--- config.mk ---
export PLATFORM = ihp-sg13g2
export DESIGN_NAME = rhythm_input_gate
export DESIGN_NICKNAME = d
export VERILOG_FILES = /design/src/rtl/rhythm_input_gate.sv
export SDC_FILE = /design/constraint.sdc
export NUM_CORES = 1
export LEC_CHECK = 0
export BUFFER_PORTS_ARGS = -buffer_cell sg13g2_buf_4
export CAP_MARGIN = 20
export CORE_MARGIN = 24
export CORE_UTILIZATION = 35
export CTS_CLUSTER_DIAMETER = 30
export DETAILED_ROUTE_END_ITERATION = 8
export GPL_TIMING_DRIVEN = 0
export MAX_ROUTING_LAYER = Metal4
export SLEW_MARGIN = 5
export SYNTH_ARGS = -nofsm -noshare
export SYNTH_HDL_FRONTEND = slang
export SYNTH_SLANG_ARGS = --single-unit
export TNS_END_PERCENT = 10
--- constraint.sdc ---
create_clock -name Clk -period 1.75 [get_ports Clk]
set_input_delay 0.0875 -clock Clk [delete_from_list [all_inputs] [get_ports Clk]]
set_output_delay 0.0875 -clock Clk [all_outputs]
set_load 0.02 [all_outputs]
--- src/rtl/rhythm_input_gate.sv ---
`default_nettype none
// ============================================================================
//  Module   : rhythm_input_gate
//  Purpose  : Input conditioner for the player-animation FSM. Debounces the
//             HID J/K keycodes, tracks the beat phase, qualifies each J press
//             as on-beat (hit) or off-beat (miss), drives PunchEN and keeps a
//             consecutive-hit combo count.
//  Ports    : Clk, Reset (sync, active-high), tick (frame strobe),
//             keycode[7:0] -> J_Press, K_Press, PunchEN, beat, hit, miss,
//             combo[7:0]
//  Config   : RHYTHM_COMBO_EN - defined: combo counter present;
//             undefined: combo tied to 8'd0.
//  Revision : 1.0 - initial release
// ============================================================================
module rhythm_input_gate #(
   parameter int BEAT_TICKS = 30,
   parameter int WINDOW     = 4,
   parameter int DEB_TICKS  = 2
) (
   input  logic       Clk,
   input  logic       Reset,
   input  logic       tick,
   input  logic [7:0] keycode,
   output logic       J_Press,
   output logic       K_Press,
   output logic       PunchEN,
   output logic       beat,
   output logic       hit,
   output logic       miss,
   output logic [7:0] combo
);

   localparam int         c_cw     = $clog2(DEB_TICKS + 1);
   localparam logic [c_cw-1:0] c_deb_last = c_cw'(DEB_TICKS - 1);
   localparam logic [7:0] c_key_j  = 8'h0D;
   localparam logic [7:0] c_key_k  = 8'h0E;
   localparam logic [7:0] c_last   = 8'(BEAT_TICKS - 1);
   localparam logic [7:0] c_win    = 8'(WINDOW);
   localparam logic [7:0] c_open   = 8'(BEAT_TICKS - WINDOW);

   logic [c_cw-1:0] r_jcnt, r_kcnt, w_jcnt_nxt, w_kcnt_nxt;
   logic            r_jfilt, r_kfilt, w_jfilt_nxt, w_kfilt_nxt;
   logic [7:0]      r_phase;
   logic            r_hitflag, r_punch, r_beat, r_hit, r_miss;
   logic            w_raw_j, w_raw_k, w_inwin, w_close, w_jrise, w_hit, w_miss;

   // Returns {filtered_next, counter_next}. Only called when tick is high.
   function automatic logic [c_cw:0] deb_step(input logic raw, input logic filt,
                                               input logic [c_cw-1:0] cnt);
      logic            f;
      logic [c_cw-1:0] c;
      f = filt;
      c = '0;
      if (raw != filt) begin
         if (cnt == c_deb_last) begin
            f = raw;
         end else begin
            c = cnt + 1'b1;
         end
      end
      return {f, c};
   endfunction

   assign w_raw_j = (keycode == c_key_j);
   assign w_raw_k = (keycode == c_key_k);

   always_comb begin
      {w_jfilt_nxt, w_jcnt_nxt} = {r_jfilt, r_jcnt};
      {w_kfilt_nxt, w_kcnt_nxt} = {r_kfilt, r_kcnt};
      if (tick) begin
         {w_jfilt_nxt, w_jcnt_nxt} = deb_step(w_raw_j, r_jfilt, r_jcnt);
         {w_kfilt_nxt, w_kcnt_nxt} = deb_step(w_raw_k, r_kfilt, r_kcnt);
      end
   end

   // Window and press qualification use the phase before this tick's increment.
   assign w_inwin = (r_phase <= c_win) || (r_phase >= c_open);
   assign w_close = tick && (r_phase == c_win);
   assign w_jrise = ~r_jfilt & w_jfilt_nxt;
   assign w_hit   = w_jrise & w_inwin & ~r_hitflag;
   // A hit landing on the close tick fills the window, so no empty-window miss.
   assign w_miss  = (w_jrise & ~w_hit) | (w_close & ~r_hitflag & ~w_hit);

   always_ff @(posedge Clk) begin
      if (Reset) begin
         r_jcnt    <= '0;
         r_kcnt    <= '0;
         r_jfilt   <= 1'b0;
         r_kfilt   <= 1'b0;
         r_phase   <= 8'd0;
         r_hitflag <= 1'b0;
         r_punch   <= 1'b0;
         r_beat    <= 1'b0;
         r_hit     <= 1'b0;
         r_miss    <= 1'b0;
      end else begin
         r_jcnt  <= w_jcnt_nxt;
         r_kcnt  <= w_kcnt_nxt;
         r_jfilt <= w_jfilt_nxt;
         r_kfilt <= w_kfilt_nxt;
         r_hit   <= w_hit;
         r_miss  <= w_miss;
         r_beat  <= 1'b0;
         if (tick) begin
            if (r_phase == c_last) begin
               r_phase <= 8'd0;
               r_beat  <= 1'b1;
            end else begin
               r_phase <= r_phase + 8'd1;
            end
            if (w_close) begin
               r_hitflag <= 1'b0;
            end else if (w_hit) begin
               r_hitflag <= 1'b1;
            end
         end
         // PunchEN follows the qualification on a rise and drops with J.
         if (w_jrise) begin
            r_punch <= w_hit;
         end else begin
            r_punch <= r_punch & w_jfilt_nxt;
         end
      end
   end

`ifdef RHYTHM_COMBO_EN
   logic [7:0] r_combo;

   always_ff @(posedge Clk) begin
      if (Reset) begin
         r_combo <= 8'd0;
      end else if (w_miss) begin
         r_combo <= 8'd0;
      end else if (w_hit && (r_combo != 8'hFF)) begin
         r_combo <= r_combo + 8'd1;
      end
   end

   assign combo = r_combo;
`else
   assign combo = 8'd0;
`endif

   assign J_Press = r_jfilt;
   assign K_Press = r_kfilt;
   assign PunchEN = r_punch;
   assign beat    = r_beat;
   assign hit     = r_hit;
   assign miss    = r_miss;

endmodule
`default_nettype wire
# After elaboration in Yosys (flattened, before gate mapping)
# Cells that the tools add are included.
[word_totals] register_bits=19 input_bits=11 out_inout_bits=14
[classes] n_reduce_logical=6 addsub=3 n_eq_ne=8 n_lt_le_gt_ge=2 n_mux=12 bitwise_logic=12
[op_table] operator="8-bit by 4-bit equality test with 1-bit output, second input constant" n=2
[op_table] operator="8-bit by 1-bit adder with 8-bit output, second input constant" n=1
[op_table] operator="8-bit by 3-bit equality test with 1-bit output, second input constant" n=1
[op_table] operator="8-bit by 5-bit equality test with 1-bit output, second input constant" n=1
[op_table] operator="8-bit by 5-bit >= comparator with 1-bit output, second input constant" n=1
[op_table] operator="8-bit by 3-bit less-or-equal comparator with 1-bit output, second input constant" n=1
[op_table] operator="2-bit two-way mux" n=4
[op_table] operator="8-bit two-way mux" n=1
[op_table] operator="1-bit AND" n=7
[op_table] operator="1-bit two-way mux" n=7
[op_table] operator="2-bit by 1-bit adder with 2-bit output, second input constant" n=2
[op_table] operator="2-bit by 1-bit equality test with 1-bit output, second input constant" n=2
[op_table] operator="1-bit inverter" n=4
[op_table] operator="3-bit AND reduction" n=1
[op_table] operator="1-bit != test" n=2
[op_table] operator="2-bit AND reduction" n=1
[op_table] operator="2-bit nonzero test" n=1
[op_table] operator="2-bit OR reduction" n=1
[op_table] operator="1-bit logical AND" n=1
[op_table] operator="1-bit logical OR" n=1
[op_table] operator="1-bit bitwise OR" n=1

# Depth between registers and ports, before layout
# Gate-level depths: netlist of run 1.
[depth] word_depth=10 mapped_depth=5

# Worst setup path after synthesis of run 1
# Ideal clock, no wire load.
[synth_path] kind="input-to-reg" from="input keycode[6]" to="register r_miss, in the netlist miss" arrival_ns=0.861 required_time_ns=1.626 stages=5 setup_time_ns=0.124 slack_ns=0.765 path_buffers=0 cell_sequence="nor4_2 nand4_1 or3_2 or2_1 a21oi_1"
[synth_via] elab_chain_cells=10 word_cells_on_any_way=12
[synth_rtl] element="from (decl)" line_no="23" source="input logic [7:0] keycode,"
[synth_rtl] element="8-bit by 4-bit equality test with 1-bit output *" line_no="64" source="assign w_raw_j = (keycode == c_key_j);"
[synth_rtl] element="1-bit two-way mux or 1-bit != test (tied branches)" line_no="55, 54"
[synth_rtl] element="1-bit two-way mux *" line_no="54" source="if (raw != filt) begin"
[synth_rtl] element="1-bit two-way mux *" line_no="70" source="if (tick) begin"
[synth_rtl] element="1-bit AND *" line_no="79" source="assign w_jrise = ~r_jfilt & w_jfilt_nxt;"
[synth_rtl] element="1-bit AND (2 in series)" line_no="80" source="assign w_hit = w_jrise & w_inwin & ~r_hitflag;"
[synth_rtl] element="1-bit inverter" line_no="82" source="assign w_miss = (w_jrise & ~w_hit) | (w_close & ~r_hitflag & ~w_hit);"
[synth_rtl] element="1-bit AND" line_no="82"
[synth_rtl] element="1-bit bitwise OR *" line_no="82"
[synth_rtl] element="to (signal assigned)" line_no="102" source="r_miss <= w_miss;"
[synth_rtl] element="to (decl)" line_no="44" source="logic r_hitflag, r_punch, r_beat, r_hit, r_miss;"
# Every way passes the cells marked *; elsewhere a longest branch is shown, timed or not.
# A chain may end at the register's enable or synchronous reset.

# Worst setup path after layout of run 1
[layout_path] from="register r_phase[6]" to="register r_miss, in the netlist miss"
[layout_via] elab_chain_cells=7 word_cells_on_any_way=12
[layout_rtl] element="from (decl)" line_no="43" source="logic [7:0] r_phase;"
[layout_rtl] element="from (signal assigned)" line_no="109" source="r_phase <= r_phase + 8'd1;"
[layout_rtl] element="8-bit by 3-bit less-or-equal comparator with 1-bit output or 8-bit by 5-bit >= comparator with 1-bit output (tied branches)" line_no="77" source="assign w_inwin = (r_phase <= c_win) || (r_phase >= c_open);"
[layout_rtl] element="1-bit logical OR" line_no="77"
[layout_rtl] element="1-bit AND (2 in series)" line_no="80"
[layout_rtl] element="1-bit inverter" line_no="82"
[layout_rtl] element="1-bit AND" line_no="82"
[layout_rtl] element="1-bit bitwise OR *" line_no="82"
# Marked as above.

==> summary by stage, run 1 <==
Setup path
STA classifies the critical path endpoint as a flop. The slowest stage cell on the critical path is sg13g2_nor4_1. Walking the worst path, the cells encountered are or3_1, nand2b_1, nor4_1, nand3b_1, a21oi_1.

The worst stage delay on the critical path is between 0.2 and 0.3 ns. The critical path arrival is approximately 1.1 ns. The depth of the worst register-to-register path is 5.

The startpoint identified for the worst register-to-register timing path is r_phase[6]. The critical path data required time is 1.81 ns. The endpoint identified for the worst register-to-register timing path is miss. The worst setup path is launched from a flop.

Along the worst path, the maximum fanout reaches 3. The worst-case register-to-register setup slack is 0.67 ns. The critical path is of the flop to flop type.

Floorplan
Once the floorplan was initialized, standard cells occupied between 30% and 40% of the core. The core region is slightly below 5000 sq um. 25 I/O pins were placed. In this run the horizontal extent of the chip is approximately 120 um. In this run the core area contains 18 standard-cell rows.

The inserted tap cell count is 0. The die is between 100 and 150 um tall. The total die area is 14300 sq um.

Global route
The number of antenna violations at the first check in global routing came to 0. The first global-routing pass estimated 5.22 mm of wire. The total overflow left after global routing is 0. Entering global routing, the biggest net connects 9 pins. Global routing used under 10% of the available tracks. The via count of the first global-routing pass came to ~820.

Detailed routing
The via density per instance is around 4.9. For this block, the initial DRC count from the detailed router was roughly 110. The first-pass iteration count of the detailed router is 4. The count of nets left with antenna violations once routing finished came out at 0. For this block, the routed nets add up to around 3.3 mm of wire.

After detailed routing, the number of remaining DRC violations is 0. Dividing the detail-routed wire length by the instance count gives ~21 um. The number of vias in the routed layout is between 700 and 800.

Layout
Cells with a size suffix above 1 make up between 15 and 20% of the layout. The summed area of non-filler cells in the final layout is about 2300 sq um. The net count of the finished layout is 170.

The area growth from synthesis to layout is 28.1%. The antenna diode instance count is 0. Excluding fillers, the count of instances in the completed layout stands at about 160.

Flow run
The tool flagged a number of max-cap violations equal to 0.

Worst hold path
The hold path endpoint is r_phase[7]. The worst min-delay path startpoint is Reset. The tightest min-delay check is of the input port to flop type. The cell depth of the worst hold path is 3.

Power
The cell-internal power is 718 uW. In this run the power spent charging and discharging nets is around 130 uW. The static leakage is ~0.16 uW. The total power density per cell area is roughly 370 nW/um^2. The part of the total power dissipated in the clock network is 24.4%. The proportion of power drawn by flip-flops and latches is a little over two thirds.

The worst voltage drop across the vdd grid is 1.47 mV. The share of total power in combinational logic is roughly 5.6%. Of the total power, the share spent switching nets is 15.3%.

Clocking
The H-tree depth is 2. No sink is reached through more buffers than the 2 on the longest clock path. Clock latency on the worst-skew pair, taken at its later pin, is between 0.15 and 0.2 ns. The number of sinks on the clock net is 19. TritonCTS created 5 clock buffers.

The CTS tree is done. After clock tree synthesis, the setup repair step added 0 buffers. The hold buffer count at CTS is 0. After clock tree synthesis, the clock-pin slew on the worst setup and hold paths is ~0.04 ns. CTS placed an instance of sg13g2_buf_4 at the clock tree root. The post-cts resize count is 0.

Placed design
The congestion estimate from routability-driven global placement came to roughly 0.65. Detailed placement ended at an HPWL of 2.66 mm. The number of placed instances, taps included, is 152. The number of input and output port buffers inserted is 16. The total placed instance area is around 2200 sq um.

STA
Setup repair after global routing left no endpoint under its margin. Static timing analysis puts the maximum clock frequency at 926 MHz. The worst max-slew margin expressed relative to the limit is between 80% and 90%. Clock skew on the completed layout was measured at around 0.003 ns. The count of pins over their slew limit is 0. The final period utilization is about three fifths. The number of endpoints failing setup at the final stage is 0. The final critical-path required period is roughly 1.1 ns.

For the final routed database, the setup TNS stands at 0 ns. The final worst hold slack is ~0.11 ns. The max-fanout violation count is 0.

The total count of hold-check failures in the final report is 0. The slew at the pin closest to its max-slew limit is between 0.2 and 0.3 ns.

Synthesis
The number of distinct library cells after synthesis is 27. For this run, the number of Yosys warnings is 1. Of the synthesized area, sequential elements account for about half.

Synthesis produced between 100 and 150 cells. Counting flops and latches in the post-synthesis netlist gives 19. The mean cell area of the mapped netlist is roughly 17 sq um.

The total standard cell area after synthesis is between 1500 and 2000 sq um.

Run status
The flow ran to the end, and the final reports show no timing, DRC or antenna violations.
## cells in the mapped netlist, drive strengths merged
cell,number,area (sq um)
o21ai,3,27.2
a221oi,1,14.5
nand3,2,18.1
dfrbpq,19,931
nand4,4,43.5
and2,4,36.3
nand2,7,50.8
tielo,1,7.26
buf,10,74.4
a21oi,6,54.4
nand3b,5,63.5
or4,1,14.5
xor2,4,58.1
nor4,2,32.7
nor2,11,79.8
nand2b,9,81.6
nor2b,4,36.3
or2,3,27.2
inv,2,10.9
tiehi,1,7.26
or3,2,27.2
xnor2,5,72.6
nor3,3,34.5
## worst max path at each step
stage                     from    endpoint  depth (start not counted)  slack, ns
floorplan           keycode[6]        miss                          5       0.77
global placement    keycode[6]        miss                          6       0.60
detailed placement  keycode[6]     PunchEN                          6       0.58
CTS                 r_phase[1]  r_phase[7]                          5       0.66
global route        r_phase[1]  r_phase[7]                          5       0.53
finish              r_phase[6]        miss                          5       0.67
## power by group through the flow
stage	registers (uW)	logic, uW	clock network, uW
after global placement	600	43.6	0
final	594	47.6	207
after detailed placement	600	45.5	0
after CTS	593	45.6	213
after floorplan	600	27.1	0
after global routing	593	53.2	233
## cell usage in the layout, fill, tap and decap left out, drive strengths merged, types with 5 or more instances in the layout
| master | n |
|---|---|
| tielo | 8 |
| nor2 | 11 |
| nand2b | 9 |
| a21oi | 6 |
| xnor2 | 5 |
| nand2 | 7 |
| buf | 33 |
| nand3b | 5 |
| dfrbpq | 19 |
| tiehi | 19 |
## layer usage
metal,routed length (um),global-route usage [%],vias up
Metal3,1350,4.66,8
Metal5,0,-,-
Metal2,1880,9.69,326
Metal4,39,0.0995,0
Metal1,-,-,443
## kinds of logic (layout without fill, tap and decap cells)
| family | after synthesis | after routing | share of synthesized area [%] |
|---|---|---|---|
| AND/OR/NAND/NOR | 57 | 57 | 30.3 |
| flip-flops | 19 | 19 | 51.6 |
| buffers and inverters | 12 | 36 | 4.73 |
| AO/OA/AOI/OAI | 10 | 10 | 5.33 |
| XOR/XNOR | 9 | 9 | 7.24 |
| other | 2 | 27 | 0.805 |
## worst max-delay path: cells and delay by family, from the launching register on
kind / cells / cell delay (ns)
DFF: 1 / 0.20
AOI/OAI and AO/OA: 1 / 0.08
and+or+nand+nor: 4 / 0.67
## stage by stage
| step | power [uW] | setup slack, ns | utilization, % |
|---|---|---|---|
| after floorplan | 627 | 0.765 | - |
| after global placement | 644 | 0.596 | 45.6 |
| after detailed placement | 646 | 0.579 | 45.9 |
| after CTS | 852 | 0.657 | 47.5 |
| after global routing | 879 | 0.529 | 47.5 |
| final | 848 | 0.670 | 47.5 |
## state kept, by name, summed over array words and instances (netlist names)
register,count
J_Press,1
r_jcnt,2
K_Press,1
miss,1
beat,1
hit,1
r_kcnt,2
r_phase,8
r_hitflag,1
PunchEN,1
## cell type report
class | count | area (sq um)
inverters | 2 | 10.9
tie cells | 27 | 196
flip-flops and latches | 19 | 931
repair buffers | 18 | 247
fillers | 313 | 2560
clock inverters | 1 | 5.44
plain buffers | 10 | 74.4
clock buffers | 5 | 72.6
multi-input cells | 76 | 773
Power figures use the tool's default switching activity.
==> inputs of run 2 (changes only) <==
==> constraint.sdc (replaced) <==
create_clock -name Clk -period 1 [get_ports Clk]
set_input_delay 0.05 -clock Clk [delete_from_list [all_inputs] [get_ports Clk]]
set_output_delay 0.05 -clock Clk [all_outputs]
set_load 0.02 [all_outputs]
==> run 2 against run 1 <==
  * Routed wire length rose by 3.6%
  * Critical path depth did not move
  * Sequential power rose by 75%
  * Register-to-register slack got worse by 0.66 ns
  * Power rose by 75%
  * Cell count rose by 5.7%
  * Combinational power rose by 77%
  * Worst setup slack got worse by 0.66 ns
  * Clock skew barely moved
  * Largest power group unchanged
==> summary by stage, run 2 (synthesis gave the netlist of run 1 again) <==
Run status
Outcome: finished clean (unchanged).

Clocking
The CTS tree is done (unchanged). The maximum clock path buffer count came to 2 (unchanged). The clock-pin slew of the registers on the worst-case setup and hold paths is 0.04 ns (about the same).

The insertion delay of the later-clocked pin in the worst-skew pair is 0.18 ns (was 0.19 ns). The hold buffer count at CTS is 0 (unchanged). The TritonCTS buffer count is 5 (unchanged). The H-tree depth is 2 (unchanged). The number of sinks on the clock net came to 19 (unchanged).

The master cell of the clock root buffer was sg13g2_buf_4 (unchanged).

Setup path
The largest driver fanout on the critical path is 6 (was 3). The kind of start point of the critical path is a flop (unchanged). The critical path arrival is 1.05 ns (was 1.14 ns). The critical path data required time is 1.07 ns (was 1.81 ns).

The slowest stage cell on the critical path was sg13g2_or4_1 (was sg13g2_nor4_1). The path type of the worst setup path is flop to flop (unchanged). The worst stage delay on the critical path was 0.26 ns (was 0.25 ns).

The kind of end point of the critical path was a flop (unchanged). The dominant delay contributor by cell family on the critical path is simple AND/OR/NAND/NOR gates (unchanged). Sequence of cells on the critical path: o21ai_1, a221oi_1, or4_1, nor3_2, nand2b_1 (was or3_1, nand2b_1, nor4_1, nand3b_1, a21oi_1). The buffering stage count on the worst path with inverters included was 0 (unchanged).

Floorplan
The vertical extent of the die was 120 um (unchanged). The core outline area came to 4870 sq um (unchanged). The inserted tap cell count is 0 (unchanged). The starting utilization of the core area is 37.1% (unchanged).

The site row count is 18 (unchanged). The total die area is 14300 sq um (unchanged). The die width was 120 um (unchanged). The I/O pin count is 25 (unchanged).

Detailed routing
The number of nets still failing antenna checks after routing came to 0 (unchanged). The first-pass iteration count of the detailed router is 4 (unchanged). The post-detailed-routing wire length was 3.39 mm (was 3.27 mm). The Metal3 wire length is 1.38 mm (was 1.35 mm). The final routed wire length divided by cell count is 20.3 um (was 20.7 um). The via density per instance was 4.78 (was 4.92). The number of DRC markers in iteration 0 is 85 (was 111).

The amount of wire on Metal4 after detailed routing is 55 um (was 39 um). The Metal2 routed wirelength after detailed routing is 1.95 mm (was 1.88 mm). The number of vias in the routed layout is 799 (was 777). The number of remaining DRC errors is 0 (unchanged).

Layout
Commonest non-fill, non-tap cells in the layout: sg13g2_buf_4, sg13g2_tiehi, sg13g2_buf_1 (was sg13g2_buf_4, sg13g2_dfrbpq_1, sg13g2_tiehi). The layout-stage area growth over the synthesis result came to 33.9% (was 28.1%). The share of layout cells above drive strength 1 was 21.6% (was 15.8%). The most common library cell in the layout ignoring fill and taps is sg13g2_buf_4 (unchanged). The net count of the finished layout is 179 (was 170). Biggest regs: r_phase x8, r_jcnt x2, r_kcnt x2 (unchanged). The largest register by flop count is r_phase (unchanged). The antenna diode instance count was 0 (unchanged). The post-route non-filler standard cell count came to 167 (was 158). The number of flip-flops under the largest register name is 8 (unchanged).

Power
The total power density per cell area is 613 nW/um^2 (was 367 nW/um^2). The cell-internal power was 1260 uW (was 718 uW). The total power came to 1480 uW (was 848 uW). The static leakage is 0.160 uW (was 0.164 uW). The worst voltage drop across the vdd grid was 3.18 mV (was 1.47 mV). The switching part of the total came to 15.0% (was 15.3%). The part of the total power dissipated in the clock network is 24.0% (was 24.4%).

The share of total power in combinational logic is 5.7% (was 5.6%). The switching power total came to 222 uW (was 130 uW). The proportion of power drawn by flip-flops and latches is 70.3% (was 70.0%).

STA
The final critical-path required period is 0.989 ns (was 1.08 ns). The worst clock skew is 0.00257 ns (was 0.00299 ns). The number of endpoints failing setup at the final stage was 0 (unchanged). The worst max-slew margin expressed relative to the limit was 89.5% (was 89.3%). The max-fanout violation count came to 0 (unchanged). The final period utilization was 98.9% (was 61.7%). The final worst hold slack came to 0.0821 ns (was 0.113 ns). The count of pins over their slew limit came to 0 (unchanged). The maximum clock frequency was 1010 MHz (was 926 MHz). RSZ-0062 raised after global routing: true (was false).

The total count of hold-check failures in the final report came to 0 (unchanged). The slew at the pin closest to its max-slew limit is 0.264 ns (was 0.269 ns).

Global route
The via count of the first global-routing pass is 824 (was 821). The global router's overall resource usage is 4.82% (was 4.80%). The number of antenna violations at the first check in global routing was 0 (unchanged). The pin count of the biggest net entering global routing is 9 (unchanged). The overall overflow remaining after global route was 0 (unchanged). The global-route wire length before repair is 5.24 mm (was 5.22 mm).

Placed design
The cell total after placement came to 152 (unchanged). The number of input and output port buffers inserted came to 16 (unchanged). The HPWL reported at the end of detailed placement is 2.66 mm (unchanged).

The global placement routability congestion is 0.654 (unchanged).

Worst hold path
The classification of the worst-slack hold path was input port to flop (unchanged).

Flow run
The count of maximum capacitance violations is 0 (unchanged).
run 2: cell count changes in the layout (fill, tap and decap cells not counted):
cell             previous run  this run
sg13g2_buf_1               11        19
sg13g2_dfrbpq_1            19        13
sg13g2_dfrbpq_2             0         6
sg13g2_buf_2                1         2
sg13g2_nand2b_1             9         8
sg13g2_nand2b_2             0         1
sg13g2_nor2_1              11        10
sg13g2_nor2_2               0         1
sg13g2_nor3_1               2         1
sg13g2_nor3_2               1         2
sg13g2_nor4_1               1         0
sg13g2_nor4_2               1         2
run 2: power groups by stage:
stage	Combinational (uW)	Sequential [uW]	Clock, uW
after global routing	94.1	1040	410
after detailed placement	79.6	1050	0
final	84.4	1040	356
after floorplan	47.5	1050	0
after global placement	76.2	1050	0
after CTS	80.3	1040	373
run 2: final cells by class:
cell class,count,area (sq um)
fillers,306,2450
flip-flops and latches,19,942
multi-input cells,76,800
repair buffers,27,314
tie cells,27,196
plain buffers,10,74.4
clock buffers,5,72.6
inverters,2,10.9
clock inverters,1,5.44
run 2: worst paths after layout:
path               from    endpoint  slack (ns)  cells past startpoint
max          r_phase[0]     PunchEN        0.01                      5
min               Reset  r_phase[7]        0.08                      3
max reg2reg  r_phase[0]     PunchEN        0.01                      5
min reg2reg   r_kcnt[1]   r_kcnt[1]        0.27                      2
run 2: tightest hold or removal path, cell delays in order:
cell and delay (ns):
sg13g2_buf_4 0.07, sg13g2_buf_2 0.08, sg13g2_nor2_1 0.04
run 2: repair_timing:
action                                  CTS  global route
pin swaps                                 3             7
cloned                                    0             0
setup buffers                             1             8
endpoints found under the setup margin    5            12
gates resized for setup                   1             9
run 2: routing by layer:
metal,GRT usage (%),part of all wire (%),vias to the layer above
Metal1,-,-,461
Metal2,9.82,58,332
Metal3,4.69,41,6
Metal4,0,1.6,0
Metal5,-,0,-
run 2: per-stage QoR:
step / setup TNS [ns] / setup slack (ns) / area [sq um] / utilization [%]
after floorplan: 0 / 0.0526 / 1980 / -
after global placement: -0.436 / -0.117 / 2220 / 45.6
after detailed placement: -0.624 / -0.133 / 2230 / 45.9
after CTS: 0 / 0.0142 / 2330 / 47.8
after global routing: -0.190 / -0.0574 / 2410 / 49.6
final: 0 / 0.0107 / 2410 / 49.6
